$ cat src/rtl/operand_entry.sv
// Operand capture front-end: two-flop button sync, per-button debounce, and an
// A -> B -> SHOW sequencer. Define OPERAND_ECHO_EN to add the disp_val preview port.
module operand_entry #(
    parameter int unsigned DEBOUNCE_CYCLES = 1000000,
    parameter int unsigned CNT_W           = 20
) (
    input  logic       clk,
    input  logic       rst,
    input  logic [3:0] sw,
    input  logic       btn_next,
    input  logic       btn_clr,
    output logic [3:0] a,
    output logic [3:0] b,
    output logic       operands_valid,
    output logic [1:0] state_led
`ifdef OPERAND_ECHO_EN
    ,
    output logic [3:0] disp_val
`endif
);

    localparam int unsigned NBTN = 2;
    localparam logic [CNT_W-1:0] CNT_LAST = CNT_W'(DEBOUNCE_CYCLES - 1);

    typedef enum logic [1:0] {
        S_A    = 2'b00,
        S_B    = 2'b01,
        S_SHOW = 2'b10
    } state_t;

    logic [NBTN-1:0]  raw;
    logic [NBTN-1:0]  sync1;
    logic [NBTN-1:0]  sync2;
    logic [NBTN-1:0]  deb;
    logic [NBTN-1:0]  deb_prev;
    logic [CNT_W-1:0] cnt [NBTN];
    logic [NBTN-1:0]  press_c;
    logic             next_c;
    logic             clr_c;
    state_t           state;

    assign raw = {btn_clr, btn_next};

    // Sync and debounce; bit 0 is next, bit 1 is clear.
    always_ff @(posedge clk) begin
        if (rst) begin
            sync1    <= '0;
            sync2    <= '0;
            deb      <= '0;
            deb_prev <= '0;
            for (int i = 0; i < int'(NBTN); i++) begin
                cnt[i] <= '0;
            end
        end else begin
            sync1    <= raw;
            sync2    <= sync1;
            deb_prev <= deb;
            for (int i = 0; i < int'(NBTN); i++) begin
                if (sync2[i] == deb[i]) begin
                    cnt[i] <= '0;
                end else if (cnt[i] == CNT_LAST) begin
                    deb[i] <= sync2[i];
                    cnt[i] <= '0;
                end else begin
                    cnt[i] <= cnt[i] + CNT_W'(1);
                end
            end
        end
    end

    // Rising edge of the debounced level only; releases are ignored.
    assign press_c = deb & ~deb_prev;
    assign next_c  = press_c[0];
    assign clr_c   = press_c[1];

    // Sequencer; clear beats next when both fire together.
    always_ff @(posedge clk) begin
        if (rst || clr_c) begin
            state          <= S_A;
            a              <= '0;
            b              <= '0;
            operands_valid <= 1'b0;
        end else begin
            case (state)
                S_A: begin
                    if (next_c) begin
                        a     <= sw;
                        state <= S_B;
                    end
                end
                S_B: begin
                    if (next_c) begin
                        b              <= sw;
                        operands_valid <= 1'b1;
                        state          <= S_SHOW;
                    end
                end
                S_SHOW: begin
                    if (next_c) begin
                        a              <= sw;
                        operands_valid <= 1'b0;
                        state          <= S_B;
                    end
                end
                default: begin
                    state          <= S_A;
                    a              <= '0;
                    b              <= '0;
                    operands_valid <= 1'b0;
                end
            endcase
        end
    end

    assign state_led = state;

`ifdef OPERAND_ECHO_EN
    // Live switch preview while entering, sum once both operands are shown.
    always_ff @(posedge clk) begin
        if (rst) begin
            disp_val <= '0;
        end else if (state == S_SHOW) begin
            disp_val <= 4'(a + b);
        end else begin
            disp_val <= sw;
        end
    end
`endif

endmodule

$ cat config.mk
export PLATFORM = ihp-sg13g2
export DESIGN_NAME = operand_entry
export DESIGN_NICKNAME = d
export VERILOG_FILES = /design/src/rtl/operand_entry.sv
export SDC_FILE = /design/constraint.sdc
export NUM_CORES = 1
export LEC_CHECK = 0
export CAP_MARGIN = 20
export CELL_PAD_IN_SITES_DETAIL_PLACEMENT = 0
export CELL_PAD_IN_SITES_GLOBAL_PLACEMENT = 1
export CORE_ASPECT_RATIO = 0.7
export CORE_MARGIN = 25
export CORE_UTILIZATION = 46
export DETAILED_ROUTE_END_ITERATION = 8
export DONT_BUFFER_PORTS = 1
export PLACE_DENSITY_LB_ADDON = 0.1
export SETUP_SLACK_MARGIN = 0.2
export SYNTH_ARGS = -nofsm -noshare
export SYNTH_HDL_FRONTEND = slang
export SYNTH_SLANG_ARGS = --single-unit
$ cat constraint.sdc
create_clock -name clk -period 1.05 [get_ports clk]
set_input_delay 0.105 -clock clk [delete_from_list [all_inputs] [get_ports clk]]
set_output_delay 0.105 -clock clk [all_outputs]
set_load 0.005 [all_outputs]
# Word-level counts from Yosys, hierarchy flattened
# Memories as Yosys holds them, arrays and structs flattened.
# Index checks and enable logic that the tools add are counted.
[classes]
addsub = 2
eq_ne = 9
n_mux = 39
bitwise_logic = 13
reduce_logical = 9
[op_table]
columns = ["cell", "count"]
rows = [
  ["20-bit two-way mux", 6],
  ["20-bit by 1-bit adder with 20-bit output (second input constant)", 2],
  ["20-bit equality test (second input constant)", 2],
  ["1-bit two-way mux", 26],
  ["4-bit one-hot mux with 2 select lines", 2],
  ["2-bit AND reduction", 5],
  ["1-bit OR", 6],
  ["1-bit NOT", 5],
  ["2-bit two-way mux", 2],
  ["4-bit two-way mux", 1],
  ["2-bit inequality test (second input constant)", 2],
  ["2-bit one-hot mux with 2 select lines", 1],
  ["1-bit one-hot mux with 3 select lines", 1],
  ["3-bit AND reduction", 1],
  ["2-bit AND", 1],
  ["1-bit equality test", 2],
  ["2-bit by 1-bit equality test with 1-bit output (second input constant)", 1],
  ["2-bit equality test (second input constant)", 1],
  ["2-bit logical NOT", 1],
  ["2-bit by 1-bit inequality test with 1-bit output (second input constant)", 1],
  ["2-bit NOT", 1],
  ["2-bit OR reduction", 1],
  ["1-bit logical OR", 1],
]
[word_totals]
reg_bits = 19
ram_bits = 40
output_inout_bits = 11
mem_count = 1
[mem_list]
columns = ["memory", "words", "word_bits", "read_ports", "rd_ports_with_merged_regs", "write_ports", "line", "source"]
rows = [
  ["cnt", 2, 20, 2, 0, 2, "36", "logic [CNT_W-1:0] cnt [NBTN];"],
]

# Depth between registers and ports, before layout
# Gate-level depths: netlist of the first run.
[depth]
word_depth = 7
mapped_depth = 6
ltp_nobuf = 4

# Least setup slack after synthesis of the first run
# Ideal clock, no wire load.
[synth_timing]
kind = "reg2reg"
startpoint = "mem cnt[0][0]"
endpoint = "reg deb[0]"
setup_time_ns = 0.122
t_arrival_ns = 1.007
t_required_ns = 0.928
setup_slack_ns = -0.079
stages_incl_launch_ff = 6
path_cell_list = "dfrbpq_1 -> nand4_1 -> nor2_2 -> and4_1 -> buf_8 -> mux2_1"
[synth_rtl]
columns = ["item", "line", "source"]
rows = [
  ["from (decl)", "36", ""],
  ["to (signal, indexed assignment)", "62", "deb[i] <= sync2[i];"],
  ["to (decl)", "34", "logic [NBTN-1:0] deb;"],
]

==> results of run 1 <==
[layer usage]
metal,up-vias,track usage (%),part of all wire [%],routed length [microns]
Metal1,1426,-,-,-
Metal2,1133,12.8,52,5200
Metal3,30,9.93,47,4710
Metal4,0,0,1.7,172
Metal5,-,0,0,0
[layout make-up]
| type | instances | area [sq um] |
|---|---|---|
| Clock inverter | 5 | 27.2 |
| Multi-Input combinational cell | 219 | 2630 |
| Clock buffer | 26 | 457 |
| Timing Repair Buffer | 108 | 1130 |
| Inverter | 14 | 76.2 |
| Tie cell | 59 | 428 |
| Fill cell | 538 | 3560 |
| Sequential cell | 59 | 2920 |
[kinds of logic after synthesis]
| group | after synthesis | synth area share [%] |
|---|---|---|
| buffers and inverters | 28 | 4.06 |
| muxes | 5 | 1.68 |
| and+or+nand+nor | 148 | 25.7 |
| xor gates and xnor gates | 31 | 8.32 |
| DFF | 59 | 53.4 |
| AOI/OAI and AO/OA | 35 | 6.64 |
| other | 1 | 0.134 |
[timing repair]
item | CTS | global route
hold endpoints to repair | 16 | 0
hold buffers | 6 | 0
pin swaps | 47 | 31
setup buffers | 16 | 11
endpoints found under the setup margin | 52 | 54
gates resized for setup | 58 | 29
gates cloned | 0 | 0
[critical path: stages, from the launching register on]
cell,delay [ns]
sg13g2_dfrbpq_2,0.18
sg13g2_nand4_1,0.11
sg13g2_buf_2,0.12
sg13g2_or4_1,0.30
sg13g2_or3_1,0.17
sg13g2_a21oi_1,0.07
[final timing paths]
kind           endpoint  slack (ns)
max          cnt[1][19]       -0.02
min                b[3]        0.02
max reg2reg  cnt[1][19]       -0.02
min reg2reg    sync2[1]        0.26
[sequential cells by signal (all words and copies together), names as in the netlist]
| register | count |
|---|---|
| sync2 | 2 |
| state_led | 2 |
| deb | 2 |
| cnt | 40 |
| deb_prev | 2 |
| sync1 | 2 |
| b | 4 |
| a | 4 |
| operands_valid | 1 |
[metrics by stage]
step,hold WS (ns),TNS (ns),setup WS (ns),std cells
6_report,0.0200,-0.0533,-0.0214,490
3_3_place_gp,0.163,-0.488,-0.0882,425
4_1_cts,0.00218,-0.0112,-0.00938,478
3_5_place_dp,0.164,-0.308,-0.0745,425
5_1_grt,0.0124,-1.28,-0.103,490
2_1_floorplan,0.195,-0.415,-0.0711,365
[power by group]
part | switching [mW] | internal [mW]
sequential | 0.00642 | 3.06
clock | 0.680 | 1.25
combinational | 0.0548 | 0.0379
total | 0.742 | 4.35
[placed cells by master, fill, tap and decap left out, types with 3 or more instances in the layout]
cell type | synthesis | final
sg13g2_tiehi | 1 | 59
sg13g2_buf_4 | 0 | 3
sg13g2_dfrbpq_2 | 0 | 19
sg13g2_nor3_2 | 1 | 18
sg13g2_buf_8 | 2 | 28
sg13g2_nand2_1 | 16 | 13
sg13g2_nor2b_1 | 11 | 10
sg13g2_and2_1 | 4 | 4
sg13g2_a221oi_1 | 5 | 5
sg13g2_nor2_2 | 1 | 17
sg13g2_dfrbpq_1 | 59 | 40
sg13g2_buf_2 | 5 | 23
sg13g2_o21ai_1 | 11 | 11
sg13g2_nand2_2 | 0 | 3
sg13g2_or3_1 | 3 | 3
sg13g2_inv_1 | 14 | 19
sg13g2_nand3_1 | 19 | 19
sg13g2_dlygate4sd3_1 | 0 | 5
sg13g2_nor4_2 | 0 | 10
sg13g2_xnor2_1 | 17 | 17
sg13g2_nor2_1 | 27 | 11
sg13g2_and4_2 | 0 | 3
sg13g2_buf_1 | 7 | 73
sg13g2_mux2_1 | 5 | 5
sg13g2_a21oi_2 | 0 | 4
sg13g2_a21oi_1 | 14 | 10
sg13g2_nand4_1 | 17 | 17
sg13g2_nor3_1 | 20 | 3
sg13g2_and3_1 | 4 | 4
sg13g2_xor2_1 | 14 | 14
sg13g2_nand2b_1 | 5 | 5
==> impl_metrics.xml, run 1 <==
<?xml version="1.0" encoding="UTF-8"?>
<metrics>
  <group name="status">
    <metric name="outcome" unit="">finished with violations</metric>
    <metric name="violations_in_the_final_reports" unit="">max-fanout violations, negative setup slack</metric>
  </group>
  <group name="worst_setup_path">
    <metric name="critical_path.startpoint_type" unit="">flip-flop</metric>
    <metric name="critical_path_required" unit="ns">1.25</metric>
    <metric name="cells_on_worst_reg2reg_path" unit="">5</metric>
    <metric name="worst_r2r_startpoint" unit="">cnt[1][3]</metric>
    <metric name="critical_path_arrival" unit="ns">1.28</metric>
    <metric name="critPathMaxFanout" unit="">6</metric>
    <metric name="crit_path_start" unit="">cnt[1][3]</metric>
    <metric name="timing.critical_path.to_type" unit="">flip-flop</metric>
    <metric name="criticalPathCategory" unit="">reg2reg</metric>
  </group>
  <group name="detailed_routing">
    <metric name="drt-total-wl" unit="mm">10.1</metric>
    <metric name="routed_via_density" unit="">5.28</metric>
    <metric name="dr.first_iter.drc_count" unit="">174</metric>
    <metric name="dr_total_vias" unit="">2589</metric>
    <metric name="wl_per_cell" unit="microns">20.6</metric>
    <metric name="pre_repair_dr_iteration_count" unit="">4</metric>
    <metric name="drc_errors" unit="">0</metric>
    <metric name="drt.antenna.violating_nets" unit="">0</metric>
  </group>
  <group name="sta">
    <metric name="period_needed" unit="ns">1.07</metric>
    <metric name="report.final.hold_viol_count" unit="">0</metric>
    <metric name="worst_slew_pin_tran" unit="ns">0.185</metric>
    <metric name="fin_worst_skew" unit="ns">0.00449</metric>
    <metric name="timing.max_slew.rel_slack" unit="%">92.6</metric>
    <metric name="setup_repair_after_global_routing_missed_its_margin" unit="">true</metric>
    <metric name="finalSetupViolCount" unit="">7</metric>
    <metric name="report.final.slew_viol_count" unit="">0</metric>
    <metric name="postLayoutSetupSlackWorst" unit="ns">-0.0214</metric>
    <metric name="drv_fanout" unit="">1</metric>
    <metric name="timing.final.crit_share" unit="%">102</metric>
    <metric name="achievable-frequency" unit="MHz">933</metric>
  </group>
  <group name="logic_synthesis">
    <metric name="ys_ff_latch" unit="">59</metric>
    <metric name="synthTopCellsByCount" unit="">sg13g2_dfrbpq_1, sg13g2_nor2_1, sg13g2_nor3_1, sg13g2_nand3_1</metric>
    <metric name="yosysTopAreaCellShare" unit="%">53.4</metric>
    <metric name="synth_top_flop_cell" unit="">sg13g2_dfrbpq_1</metric>
    <metric name="synth_area_per_cell" unit="sq um">17.6</metric>
    <metric name="synth.most_common_cell" unit="">sg13g2_dfrbpq_1</metric>
    <metric name="synth.yosys.seq_area_share" unit="%">53.4</metric>
    <metric name="ys_types" unit="">31</metric>
    <metric name="post_synth_instance_area" unit="sq um">5410</metric>
    <metric name="synth.area.top_cells" unit="">sg13g2_dfrbpq_1, sg13g2_xnor2_1, sg13g2_xor2_1</metric>
    <metric name="synth-warning-count" unit="">1</metric>
    <metric name="syn_inst" unit="">307</metric>
    <metric name="cell_accounting_for_the_most_synthesized_area" unit="">sg13g2_dfrbpq_1</metric>
  </group>
  <group name="placement">
    <metric name="portBuffers" unit="">0</metric>
    <metric name="gpl.final_weighted_congestion" unit="">0.483</metric>
    <metric name="dpl-instance-area" unit="sq um">6350</metric>
    <metric name="post-dp-hpwl" unit="mm">6.86</metric>
  </group>
  <group name="clock_network">
    <metric name="cts_made_buffers" unit="">17</metric>
    <metric name="clkSlewWorstSetupHoldPaths" unit="ns">0.03</metric>
    <metric name="tritoncts_clock_tree" unit="">done</metric>
    <metric name="clkSinkCount" unit="">59</metric>
    <metric name="htree_num_levels" unit="">4</metric>
    <metric name="cts_root_buf" unit="">sg13g2_buf_4</metric>
    <metric name="clk-insertion-delay-late" unit="ns">0.33</metric>
    <metric name="clock_path_buffers" unit="">2</metric>
  </group>
  <group name="final_layout">
    <metric name="post-route-util" unit="%">68.3</metric>
    <metric name="area_growth" unit="%">41.8</metric>
    <metric name="final_net_count" unit="">486</metric>
    <metric name="drive_above_1_share" unit="%">26.9</metric>
    <metric name="final_design_area_no_fill" unit="sq um">7670</metric>
    <metric name="antenna_cells" unit="">0</metric>
  </group>
  <group name="global_routing">
    <metric name="grt_start_max_net_pins" unit="">17</metric>
    <metric name="first_global_vias" unit="">2757</metric>
    <metric name="antenna_violations_before_repair" unit="">0</metric>
    <metric name="globalRouteTotalUtil" unit="%">5.61</metric>
    <metric name="gr-total-overflow" unit="">0</metric>
    <metric name="grt_pass1_wl" unit="mm">16.1</metric>
  </group>
  <group name="worst_hold_path">
    <metric name="min-delay-start" unit="">sw[3]</metric>
    <metric name="timing.hold.worst_path_depth" unit="">3</metric>
    <metric name="worst_hold_path_type" unit="">in2reg</metric>
  </group>
  <group name="die">
    <metric name="die_area" unit="sq um">25300</metric>
    <metric name="pin_count" unit="">19</metric>
    <metric name="die_x" unit="microns">180</metric>
    <metric name="fp.dieH" unit="microns">141</metric>
    <metric name="num_rows" unit="">23</metric>
    <metric name="effective_utilization_at_floorplan" unit="%">48.2</metric>
    <metric name="floorplan.core_area" unit="sq um">11200</metric>
    <metric name="floorplan.tapcells" unit="">0</metric>
  </group>
  <group name="power_and_ir_drop">
    <metric name="totalPowerFinal" unit="mW">5.10</metric>
    <metric name="ir_drop" unit="V">0.00686</metric>
    <metric name="power.leakage" unit="nW">268</metric>
    <metric name="cellPowerDensity" unit="nW/um^2">665</metric>
  </group>
  <group name="flow_run">
    <metric name="cap_violations" unit="">0</metric>
  </group>
</metrics>
(Power assumes the default switching activity.)
==> run 2, diff against run 1 <==
--- a/config.mk
+++ b/config.mk
@@ -5,12 +5,13 @@
 export SDC_FILE = /design/constraint.sdc
 export NUM_CORES = 1
 export LEC_CHECK = 0
+export ABC_AREA = 1
 export CAP_MARGIN = 20
 export CELL_PAD_IN_SITES_DETAIL_PLACEMENT = 0
 export CELL_PAD_IN_SITES_GLOBAL_PLACEMENT = 1
 export CORE_ASPECT_RATIO = 0.7
 export CORE_MARGIN = 25
-export CORE_UTILIZATION = 46
+export CORE_UTILIZATION = 40
 export DETAILED_ROUTE_END_ITERATION = 8
 export DONT_BUFFER_PORTS = 1
 export PLACE_DENSITY_LB_ADDON = 0.1
==> run 2 against run 1 <==
  * The flow still finishes with violations (max-fanout violations, negative setup slack)
  * Global-route usage is 1.2 points lower
  * Sequential share of layout area up 3.4 points
  * Final area decreased by 9.0%
  * Worst hold slack better by 0.048 ns
  * Fmax fell by 29%
  * Register-to-register slack got worse by 0.44 ns
  * Synthesized cell count is 5.5% lower
  * Critical path depth rose by 6
  * Clock-buffer cell count grew 1
  * Sequential power about the same
  * Routed wire length is 20% lower
  * Critical endpoint is now cnt[0][18]
  * Largest power group unchanged
==> impl_metrics.xml, run 2 <==
<?xml version="1.0" encoding="UTF-8"?>
<metrics>
  <group name="clock_network">
    <metric name="clk-insertion-delay-late" unit="ns">0.33</metric>
    <metric name="clkSlewWorstSetupHoldPaths" unit="ns">0.03</metric>
    <metric name="tritoncts_clock_tree" unit="">done</metric>
    <metric name="clock_path_buffers" unit="">2</metric>
    <metric name="cts_root_buf" unit="">sg13g2_buf_4</metric>
    <metric name="cts_made_buffers" unit="">17</metric>
    <metric name="clkSinkCount" unit="">59</metric>
    <metric name="htree_num_levels" unit="">4</metric>
  </group>
  <group name="final_layout">
    <metric name="top_regs" unit="">cnt (40), a (4), b (4)</metric>
    <metric name="post-route-util" unit="%">61.7</metric>
    <metric name="final_design_area_no_fill" unit="sq um">6980</metric>
    <metric name="final_net_count" unit="">475</metric>
    <metric name="layoutNonFillerInstCount" unit="">480</metric>
    <metric name="max_reg_flops" unit="">40</metric>
    <metric name="area_growth" unit="%">46.3</metric>
    <metric name="top_register_by_number_of_flip_flops" unit="">cnt</metric>
    <metric name="drive_above_1_share" unit="%">26.9</metric>
    <metric name="most_common_cell_after_layout_fill_and_taps_aside" unit="">sg13g2_buf_1</metric>
    <metric name="antenna_cells" unit="">0</metric>
    <metric name="mostFrequentLayoutCells" unit="">sg13g2_buf_1, sg13g2_tiehi, sg13g2_dfrbpq_1</metric>
  </group>
  <group name="logic_synthesis">
    <metric name="synthTopCellsByCount" unit="">sg13g2_nor2_1, sg13g2_dfrbpq_1, sg13g2_inv_1, sg13g2_nor3_1, sg13g2_nand2_1</metric>
    <metric name="synth.yosys.seq_area_share" unit="%">60.6</metric>
    <metric name="yosysTopAreaCellShare" unit="%">60.6</metric>
    <metric name="synth_top_flop_cell" unit="">sg13g2_dfrbpq_1</metric>
    <metric name="ys_types" unit="">22</metric>
    <metric name="cell_accounting_for_the_most_synthesized_area" unit="">sg13g2_dfrbpq_1</metric>
    <metric name="synth.area.top_cells" unit="">sg13g2_dfrbpq_1, sg13g2_nor2_1, sg13g2_nor3_1</metric>
    <metric name="syn_inst" unit="">290</metric>
    <metric name="synth-warning-count" unit="">1</metric>
    <metric name="synth.most_common_cell" unit="">sg13g2_nor2_1</metric>
    <metric name="ys_ff_latch" unit="">59</metric>
    <metric name="post_synth_instance_area" unit="sq um">4770</metric>
    <metric name="synth_area_per_cell" unit="sq um">16.4</metric>
  </group>
  <group name="power_and_ir_drop">
    <metric name="power.sequential.fraction" unit="%">59.7</metric>
    <metric name="p_sw_share" unit="%">14.9</metric>
    <metric name="comb_power_share" unit="%">1.7</metric>
    <metric name="ir_drop" unit="V">0.00668</metric>
    <metric name="power.leakage" unit="nW">305</metric>
    <metric name="totalPowerFinal" unit="mW">5.11</metric>
    <metric name="power_report.internal_total" unit="mW">4.35</metric>
    <metric name="clockPowerShare" unit="%">38.6</metric>
    <metric name="power_switching" unit="uW">760</metric>
    <metric name="cellPowerDensity" unit="nW/um^2">733</metric>
  </group>
  <group name="global_routing">
    <metric name="antenna_violations_before_repair" unit="">0</metric>
    <metric name="globalRouteTotalUtil" unit="%">4.39</metric>
    <metric name="grt_start_max_net_pins" unit="">17</metric>
    <metric name="first_global_vias" unit="">2358</metric>
    <metric name="gr-total-overflow" unit="">0</metric>
    <metric name="grt_pass1_wl" unit="mm">12.7</metric>
  </group>
  <group name="status">
    <metric name="outcome" unit="">finished with violations</metric>
    <metric name="violations_in_the_final_reports" unit="">max-fanout violations, negative setup slack</metric>
  </group>
  <group name="die">
    <metric name="num_rows" unit="">23</metric>
    <metric name="floorplan.core_area" unit="sq um">11300</metric>
    <metric name="pin_count" unit="">19</metric>
    <metric name="effective_utilization_at_floorplan" unit="%">42.2</metric>
    <metric name="floorplan.tapcells" unit="">0</metric>
    <metric name="fp.dieH" unit="microns">141</metric>
    <metric name="die_x" unit="microns">181</metric>
    <metric name="die_area" unit="sq um">25500</metric>
  </group>
  <group name="placement">
    <metric name="post-dp-hpwl" unit="mm">5.55</metric>
    <metric name="dp_worst_setup_slack" unit="ns">-0.509</metric>
    <metric name="dpl-instance-area" unit="sq um">5860</metric>
    <metric name="portBuffers" unit="">0</metric>
    <metric name="gpl.final_weighted_congestion" unit="">0.479</metric>
    <metric name="dp_cell_count" unit="">414</metric>
  </group>
  <group name="sta">
    <metric name="fin_worst_skew" unit="ns">0.00550</metric>
    <metric name="timing.max_slew.rel_slack" unit="%">90.8</metric>
    <metric name="report.final.slew_viol_count" unit="">0</metric>
    <metric name="period_needed" unit="ns">1.51</metric>
    <metric name="drv_fanout" unit="">1</metric>
    <metric name="hold_ws" unit="ns">0.0676</metric>
    <metric name="setup_repair_after_global_routing_missed_its_margin" unit="">true</metric>
    <metric name="finalSetupViolCount" unit="">38</metric>
    <metric name="achievable-frequency" unit="MHz">662</metric>
    <metric name="report.final.hold_viol_count" unit="">0</metric>
    <metric name="fin_setup_tns" unit="ns">-8.04</metric>
    <metric name="timing.final.crit_share" unit="%">144</metric>
    <metric name="postLayoutSetupSlackWorst" unit="ns">-0.461</metric>
    <metric name="worst_slew_pin_tran" unit="ns">0.232</metric>
  </group>
  <group name="detailed_routing">
    <metric name="drt.antenna.violating_nets" unit="">0</metric>
    <metric name="drt-total-wl" unit="mm">8.05</metric>
    <metric name="wl_per_cell" unit="microns">16.8</metric>
    <metric name="dr.first_iter.drc_count" unit="">81</metric>
    <metric name="drc_errors" unit="">0</metric>
    <metric name="dr_total_vias" unit="">2256</metric>
    <metric name="pre_repair_dr_iteration_count" unit="">4</metric>
    <metric name="routed_via_density" unit="">4.70</metric>
  </group>
  <group name="worst_setup_path">
    <metric name="timing.critical_path.to_type" unit="">flip-flop</metric>
    <metric name="worst_r2r_startpoint" unit="">cnt[0][1]</metric>
    <metric name="critical_path_required" unit="ns">1.26</metric>
    <metric name="cells_on_worst_reg2reg_path" unit="">11</metric>
    <metric name="rr_endpoint" unit="">cnt[0][18]</metric>
    <metric name="critical_path.startpoint_type" unit="">flip-flop</metric>
    <metric name="criticalPathCategory" unit="">reg2reg</metric>
    <metric name="worst-r2r-setup-slack" unit="ns">-0.46</metric>
    <metric name="cp-endpoint" unit="">cnt[0][18]</metric>
    <metric name="crit_path_start" unit="">cnt[0][1]</metric>
    <metric name="critPathMaxFanout" unit="">5</metric>
    <metric name="critical_path_arrival" unit="ns">1.72</metric>
  </group>
  <group name="worst_hold_path">
    <metric name="timing.hold.worst_path_depth" unit="">2</metric>
    <metric name="worst_hold_path_type" unit="">in2reg</metric>
  </group>
  <group name="flow_run">
    <metric name="cap_violations" unit="">0</metric>
  </group>
</metrics>
[run 2: cell count changes in the layout (fill, tap and decap cells not counted), moves of 8 or more]
cell | before | now
sg13g2_buf_1 | 73 | 82
sg13g2_xor2_1 | 14 | 0
sg13g2_nand2_2 | 3 | 11
sg13g2_nand3_1 | 19 | 9
sg13g2_inv_1 | 19 | 35
sg13g2_xnor2_1 | 17 | 0
sg13g2_nor2_1 | 11 | 46
sg13g2_nor4_2 | 10 | 1
sg13g2_dfrbpq_1 | 40 | 53
sg13g2_buf_2 | 23 | 14
sg13g2_dfrbpq_2 | 19 | 6
sg13g2_nor3_2 | 18 | 33
sg13g2_nand4_1 | 17 | 5
sg13g2_inv_2 | 0 | 14
[run 2: worst max-delay path: stages, from the launching register on]
cell and delay (ns):
sg13g2_dfrbpq_2 0.19, sg13g2_nand2_2 0.06, sg13g2_nor3_2 0.10, sg13g2_nand4_1 0.18
sg13g2_nor3_2 0.11, sg13g2_nand3_1 0.12, sg13g2_nor3_2 0.10, sg13g2_nand3_1 0.12
sg13g2_nor3_2 0.19, sg13g2_and2_1 0.14, sg13g2_nor2_1 0.04, sg13g2_nor2_2 0.04
[run 2: cell families (layout without fill, tap and decap cells)]
kind of cell / Yosys count / after routing / share of synthesized area (%)
AOI/OAI and AO/OA: 24 / 24 / 4.79
buffers and inverters: 50 / 182 / 5.86
DFF: 59 / 59 / 60.6
other: 1 / 59 / 0.152
and+or+nand+nor: 156 / 156 / 28.6
[run 2: worst min-delay path by stage]
stage / start / slack, ns / endpoint
after global placement: rst / 0.17 / sync2[1]
after detailed placement: rst / 0.17 / sync2[1]
after CTS: btn_clr / 0.23 / sync1[1]
after floorplan: btn_next / 0.20 / sync1[0]
final: rst / 0.07 / deb_prev[0]
after global routing: rst / 0.07 / deb_prev[0]
[run 2: repair_timing]
action / CTS / global route
hold buffers: 7 / 0
hold endpoints to repair: 21 / 0
gates cloned: 0 / 0
endpoints found under the setup margin: 50 / 53
pin swaps: 6 / 14
resized for setup: 37 / 39
setup buffers: 15 / 11
[run 2: area by class of cell]
cell class / count / area (sq um)
clock buffer: 27 / 464
clock inverter: 5 / 27.2
fill: 610 / 4330
inverter: 46 / 287
multi-input combinational: 180 / 1870
sequential: 59 / 2900
tie: 59 / 428
timing repair buffer: 104 / 994
[run 2: metal layers]
layer / vias to the layer above / part of all wire (%) / track usage [%] / routed length [microns]
Metal1: 1299 / - / - / -
Metal2: 947 / 53 / 10.1 / 4230
Metal3: 10 / 47 / 7.76 / 3780
Metal4: 0 / 0.50 / 0 / 40
Metal5: - / 0 / 0 / 0
[run 2: power by group through the flow]
stage | combinational [mW] | clock (mW) | sequential (mW)
2_1_floorplan | 0.0452 | 0 | 3.08
3_3_place_gp | 0.0566 | 0 | 3.08
3_5_place_dp | 0.0566 | 0 | 3.08
4_1_cts | 0.0798 | 2.00 | 3.05
5_1_grt | 0.0997 | 2.12 | 3.05
6_report | 0.0883 | 1.97 | 3.05
==> run 3, diff against run 2 <==
--- a/config.mk
+++ b/config.mk
@@ -5,7 +5,7 @@
 export SDC_FILE = /design/constraint.sdc
 export NUM_CORES = 1
 export LEC_CHECK = 0
-export ABC_AREA = 1
+export ABC_AREA = 0
 export CAP_MARGIN = 20
 export CELL_PAD_IN_SITES_DETAIL_PLACEMENT = 0
 export CELL_PAD_IN_SITES_GLOBAL_PLACEMENT = 1
==> run 3 against run 2 <==
  * The run still ends with max-fanout violations, negative setup slack unresolved
  * Routed wire length up 24%
  * Combinational power grew 8.7%
  * Largest cell class unchanged
  * Flip-flop and latch count did not move
  * Sequential share of layout area decreased by 3.7 points
  * Highest routed layer unchanged
  * Clock power hardly changed
  * Critical path type unchanged
==> impl_metrics.xml, run 3 (synthesis gave the netlist of run 1 again) <==
<?xml version="1.0" encoding="UTF-8"?>
<metrics>
  <group name="placement">
    <metric name="post-dp-hpwl" unit="mm">6.71</metric>
    <metric name="gpl.final_weighted_congestion" unit="">0.469</metric>
    <metric name="portBuffers" unit="">0</metric>
    <metric name="dpl-instance-area" unit="sq um">6370</metric>
    <metric name="dp_worst_setup_slack" unit="ns">-0.0483</metric>
  </group>
  <group name="sta">
    <metric name="achievable-frequency" unit="MHz">868</metric>
    <metric name="setup_repair_after_global_routing_missed_its_margin" unit="">true</metric>
    <metric name="report.final.hold_viol_count" unit="">0</metric>
    <metric name="fin_worst_skew" unit="ns">0.00654</metric>
    <metric name="finalSetupViolCount" unit="">19</metric>
    <metric name="period_needed" unit="ns">1.15</metric>
    <metric name="drv_fanout" unit="">1</metric>
    <metric name="postLayoutSetupSlackWorst" unit="ns">-0.102</metric>
    <metric name="report.final.slew_viol_count" unit="">0</metric>
    <metric name="worst_slew_pin_tran" unit="ns">0.214</metric>
    <metric name="timing.max_slew.rel_slack" unit="%">91.5</metric>
    <metric name="hold_ws" unit="ns">0.0306</metric>
    <metric name="timing.final.crit_share" unit="%">110</metric>
  </group>
  <group name="global_routing">
    <metric name="globalRouteTotalUtil" unit="%">4.98</metric>
    <metric name="gr-total-overflow" unit="">0</metric>
    <metric name="grt_start_max_net_pins" unit="">17</metric>
    <metric name="grt_pass1_wl" unit="mm">15.9</metric>
    <metric name="antenna_violations_before_repair" unit="">0</metric>
    <metric name="first_global_vias" unit="">2658</metric>
  </group>
  <group name="power_and_ir_drop">
    <metric name="clockPowerShare" unit="%">38.0</metric>
    <metric name="p_sw_share" unit="%">14.6</metric>
    <metric name="power_switching" unit="uW">743</metric>
    <metric name="power.sequential.fraction" unit="%">60.2</metric>
    <metric name="cellPowerDensity" unit="nW/um^2">662</metric>
    <metric name="comb_power_share" unit="%">1.9</metric>
    <metric name="ir_drop" unit="V">0.00841</metric>
    <metric name="power.leakage" unit="nW">376</metric>
    <metric name="power_report.internal_total" unit="mW">4.36</metric>
  </group>
  <group name="status">
    <metric name="outcome" unit="">finished with violations</metric>
    <metric name="violations_in_the_final_reports" unit="">max-fanout violations, negative setup slack</metric>
  </group>
  <group name="final_layout">
    <metric name="final_net_count" unit="">489</metric>
    <metric name="max_reg_flops" unit="">40</metric>
    <metric name="drive_above_1_share" unit="%">25.6</metric>
    <metric name="top_regs" unit="">cnt (40), a (4), b (4)</metric>
    <metric name="area_growth" unit="%">42.5</metric>
    <metric name="most_common_cell_after_layout_fill_and_taps_aside" unit="">sg13g2_buf_1</metric>
    <metric name="antenna_cells" unit="">0</metric>
    <metric name="fillers" unit="">703</metric>
    <metric name="mostFrequentLayoutCells" unit="">sg13g2_buf_1, sg13g2_tiehi, sg13g2_dfrbpq_1</metric>
    <metric name="top_register_by_number_of_flip_flops" unit="">cnt</metric>
    <metric name="final_design_area_no_fill" unit="sq um">7710</metric>
  </group>
  <group name="worst_setup_path">
    <metric name="worst_r2r_startpoint" unit="">cnt[0][3]</metric>
    <metric name="worst-r2r-setup-slack" unit="ns">-0.10</metric>
    <metric name="critPathMaxFanout" unit="">4</metric>
    <metric name="critical_path_required" unit="ns">1.26</metric>
    <metric name="critical_path.startpoint_type" unit="">flip-flop</metric>
    <metric name="timing.critical_path.to_type" unit="">flip-flop</metric>
    <metric name="critical_path_arrival" unit="ns">1.37</metric>
    <metric name="cells_on_worst_reg2reg_path" unit="">6</metric>
    <metric name="rr_endpoint" unit="">deb[0]</metric>
    <metric name="criticalPathCategory" unit="">reg2reg</metric>
  </group>
  <group name="die">
    <metric name="floorplan.core_area" unit="sq um">13100</metric>
    <metric name="pin_count" unit="">19</metric>
    <metric name="die_x" unit="microns">189</metric>
    <metric name="floorplan.tapcells" unit="">0</metric>
    <metric name="effective_utilization_at_floorplan" unit="%">41.4</metric>
    <metric name="die_area" unit="sq um">27800</metric>
    <metric name="fp.dieH" unit="microns">147</metric>
    <metric name="num_rows" unit="">25</metric>
  </group>
  <group name="detailed_routing">
    <metric name="drc_errors" unit="">0</metric>
    <metric name="dr.first_iter.drc_count" unit="">197</metric>
    <metric name="dr_total_vias" unit="">2545</metric>
    <metric name="routed_via_density" unit="">5.16</metric>
    <metric name="drt-total-wl" unit="mm">10.0</metric>
    <metric name="pre_repair_dr_iteration_count" unit="">4</metric>
    <metric name="wl_per_cell" unit="microns">20.3</metric>
    <metric name="drt.antenna.violating_nets" unit="">0</metric>
  </group>
  <group name="worst_hold_path">
    <metric name="min-delay-start" unit="">sw[3]</metric>
    <metric name="min_delay_worst_endpoint" unit="">a[3]</metric>
    <metric name="worst_hold_path_type" unit="">in2reg</metric>
    <metric name="timing.hold.worst_path_depth" unit="">3</metric>
  </group>
  <group name="flow_run">
    <metric name="cap_violations" unit="">0</metric>
  </group>
  <group name="clock_network">
    <metric name="clock_path_buffers" unit="">2</metric>
    <metric name="htree_num_levels" unit="">4</metric>
    <metric name="clkSlewWorstSetupHoldPaths" unit="ns">0.03</metric>
    <metric name="cts_root_buf" unit="">sg13g2_buf_4</metric>
    <metric name="tritoncts_clock_tree" unit="">done</metric>
    <metric name="clk-insertion-delay-late" unit="ns">0.33</metric>
    <metric name="cts_made_buffers" unit="">17</metric>
    <metric name="clkSinkCount" unit="">59</metric>
  </group>
</metrics>
## run 3: cell count changes in the layout (fill, tap and decap cells not counted), moves of 10 or more
cell | previous run | this run
sg13g2_nor2_1 | 46 | 10
sg13g2_xnor2_1 | 0 | 17
sg13g2_inv_1 | 35 | 19
sg13g2_nor3_2 | 33 | 18
sg13g2_inv_2 | 14 | 0
sg13g2_xor2_1 | 0 | 14
sg13g2_dfrbpq_1 | 53 | 41
sg13g2_dfrbpq_2 | 6 | 18
sg13g2_nand4_1 | 5 | 17
sg13g2_nand3_1 | 9 | 19
## run 3: timing repair
item / in CTS / in global routing
endpoints found under the hold margin: 17 / 0
resized for setup: 42 / 37
endpoints found under the setup margin: 50 / 54
setup buffers: 16 / 15
hold buffers: 8 / 0
pin swaps: 38 / 45
## run 3: layout make-up
type                            count  area [sq um]  area share, %
Timing Repair Buffer              111          1220           15.8
Sequential cell                    59          2920           37.9
Inverter                           14          76.2          0.989
Clock inverter                      5          27.2          0.353
Multi-Input combinational cell    219          2580           33.5
Clock buffer                       26           457           5.93
Tie cell                           59           428           5.56
## run 3: metrics by stage
stage / setup TNS, ns / std cells / power [mW] / utilization [%]
after floorplan: -0.415 / 365 / 3.15 / -
after global placement: -0.445 / 422 / 3.16 / 48.8
after detailed placement: -0.845 / 422 / 3.16 / 48.8
after CTS: -0.122 / 477 / 5.15 / 56.4
after global routing: -2.89 / 493 / 5.27 / 59.0
final: -1.14 / 493 / 5.10 / 59.0
## run 3: how the worst max path moves through the flow
| stage | start | to | depth (start not counted) |
|---|---|---|---|
| floorplan | cnt[0][0] | deb[0] | 5 |
| global placement | cnt[1][11] | cnt[1][0] | 6 |
| detailed placement | cnt[1][18] | cnt[1][0] | 5 |
| CTS | cnt[0][3] | cnt[0][17] | 5 |
| global route | cnt[0][3] | cnt[0][16] | 6 |
| finish | cnt[0][3] | deb[0] | 6 |
## run 3: critical path, cell delays in order, from the launching register on
cell and delay (ns):
sg13g2_dfrbpq_2 0.19, sg13g2_nand4_1 0.12, sg13g2_buf_2 0.11, sg13g2_buf_1 0.10, sg13g2_nor2_2 0.07, sg13g2_and4_2 0.27, sg13g2_mux2_1 0.18
## run 3: power groups by stage
stage / Clock [mW] / Sequential (mW) / Combinational, mW
3_5_place_dp: 0 / 3.10 / 0.0617
6_report: 1.94 / 3.07 / 0.0960
3_3_place_gp: 0 / 3.10 / 0.0617
4_1_cts: 1.99 / 3.07 / 0.0879
2_1_floorplan: 0 / 3.10 / 0.0562
5_1_grt: 2.09 / 3.07 / 0.109
## run 3: metal layers
metal | routed length (microns) | global-route usage, % | share of wire (%)
Metal5 | 0 | 0 | 0
Metal4 | 102 | 0 | 1.0
Metal3 | 4680 | 8.76 | 47
Metal2 | 5210 | 11.5 | 52
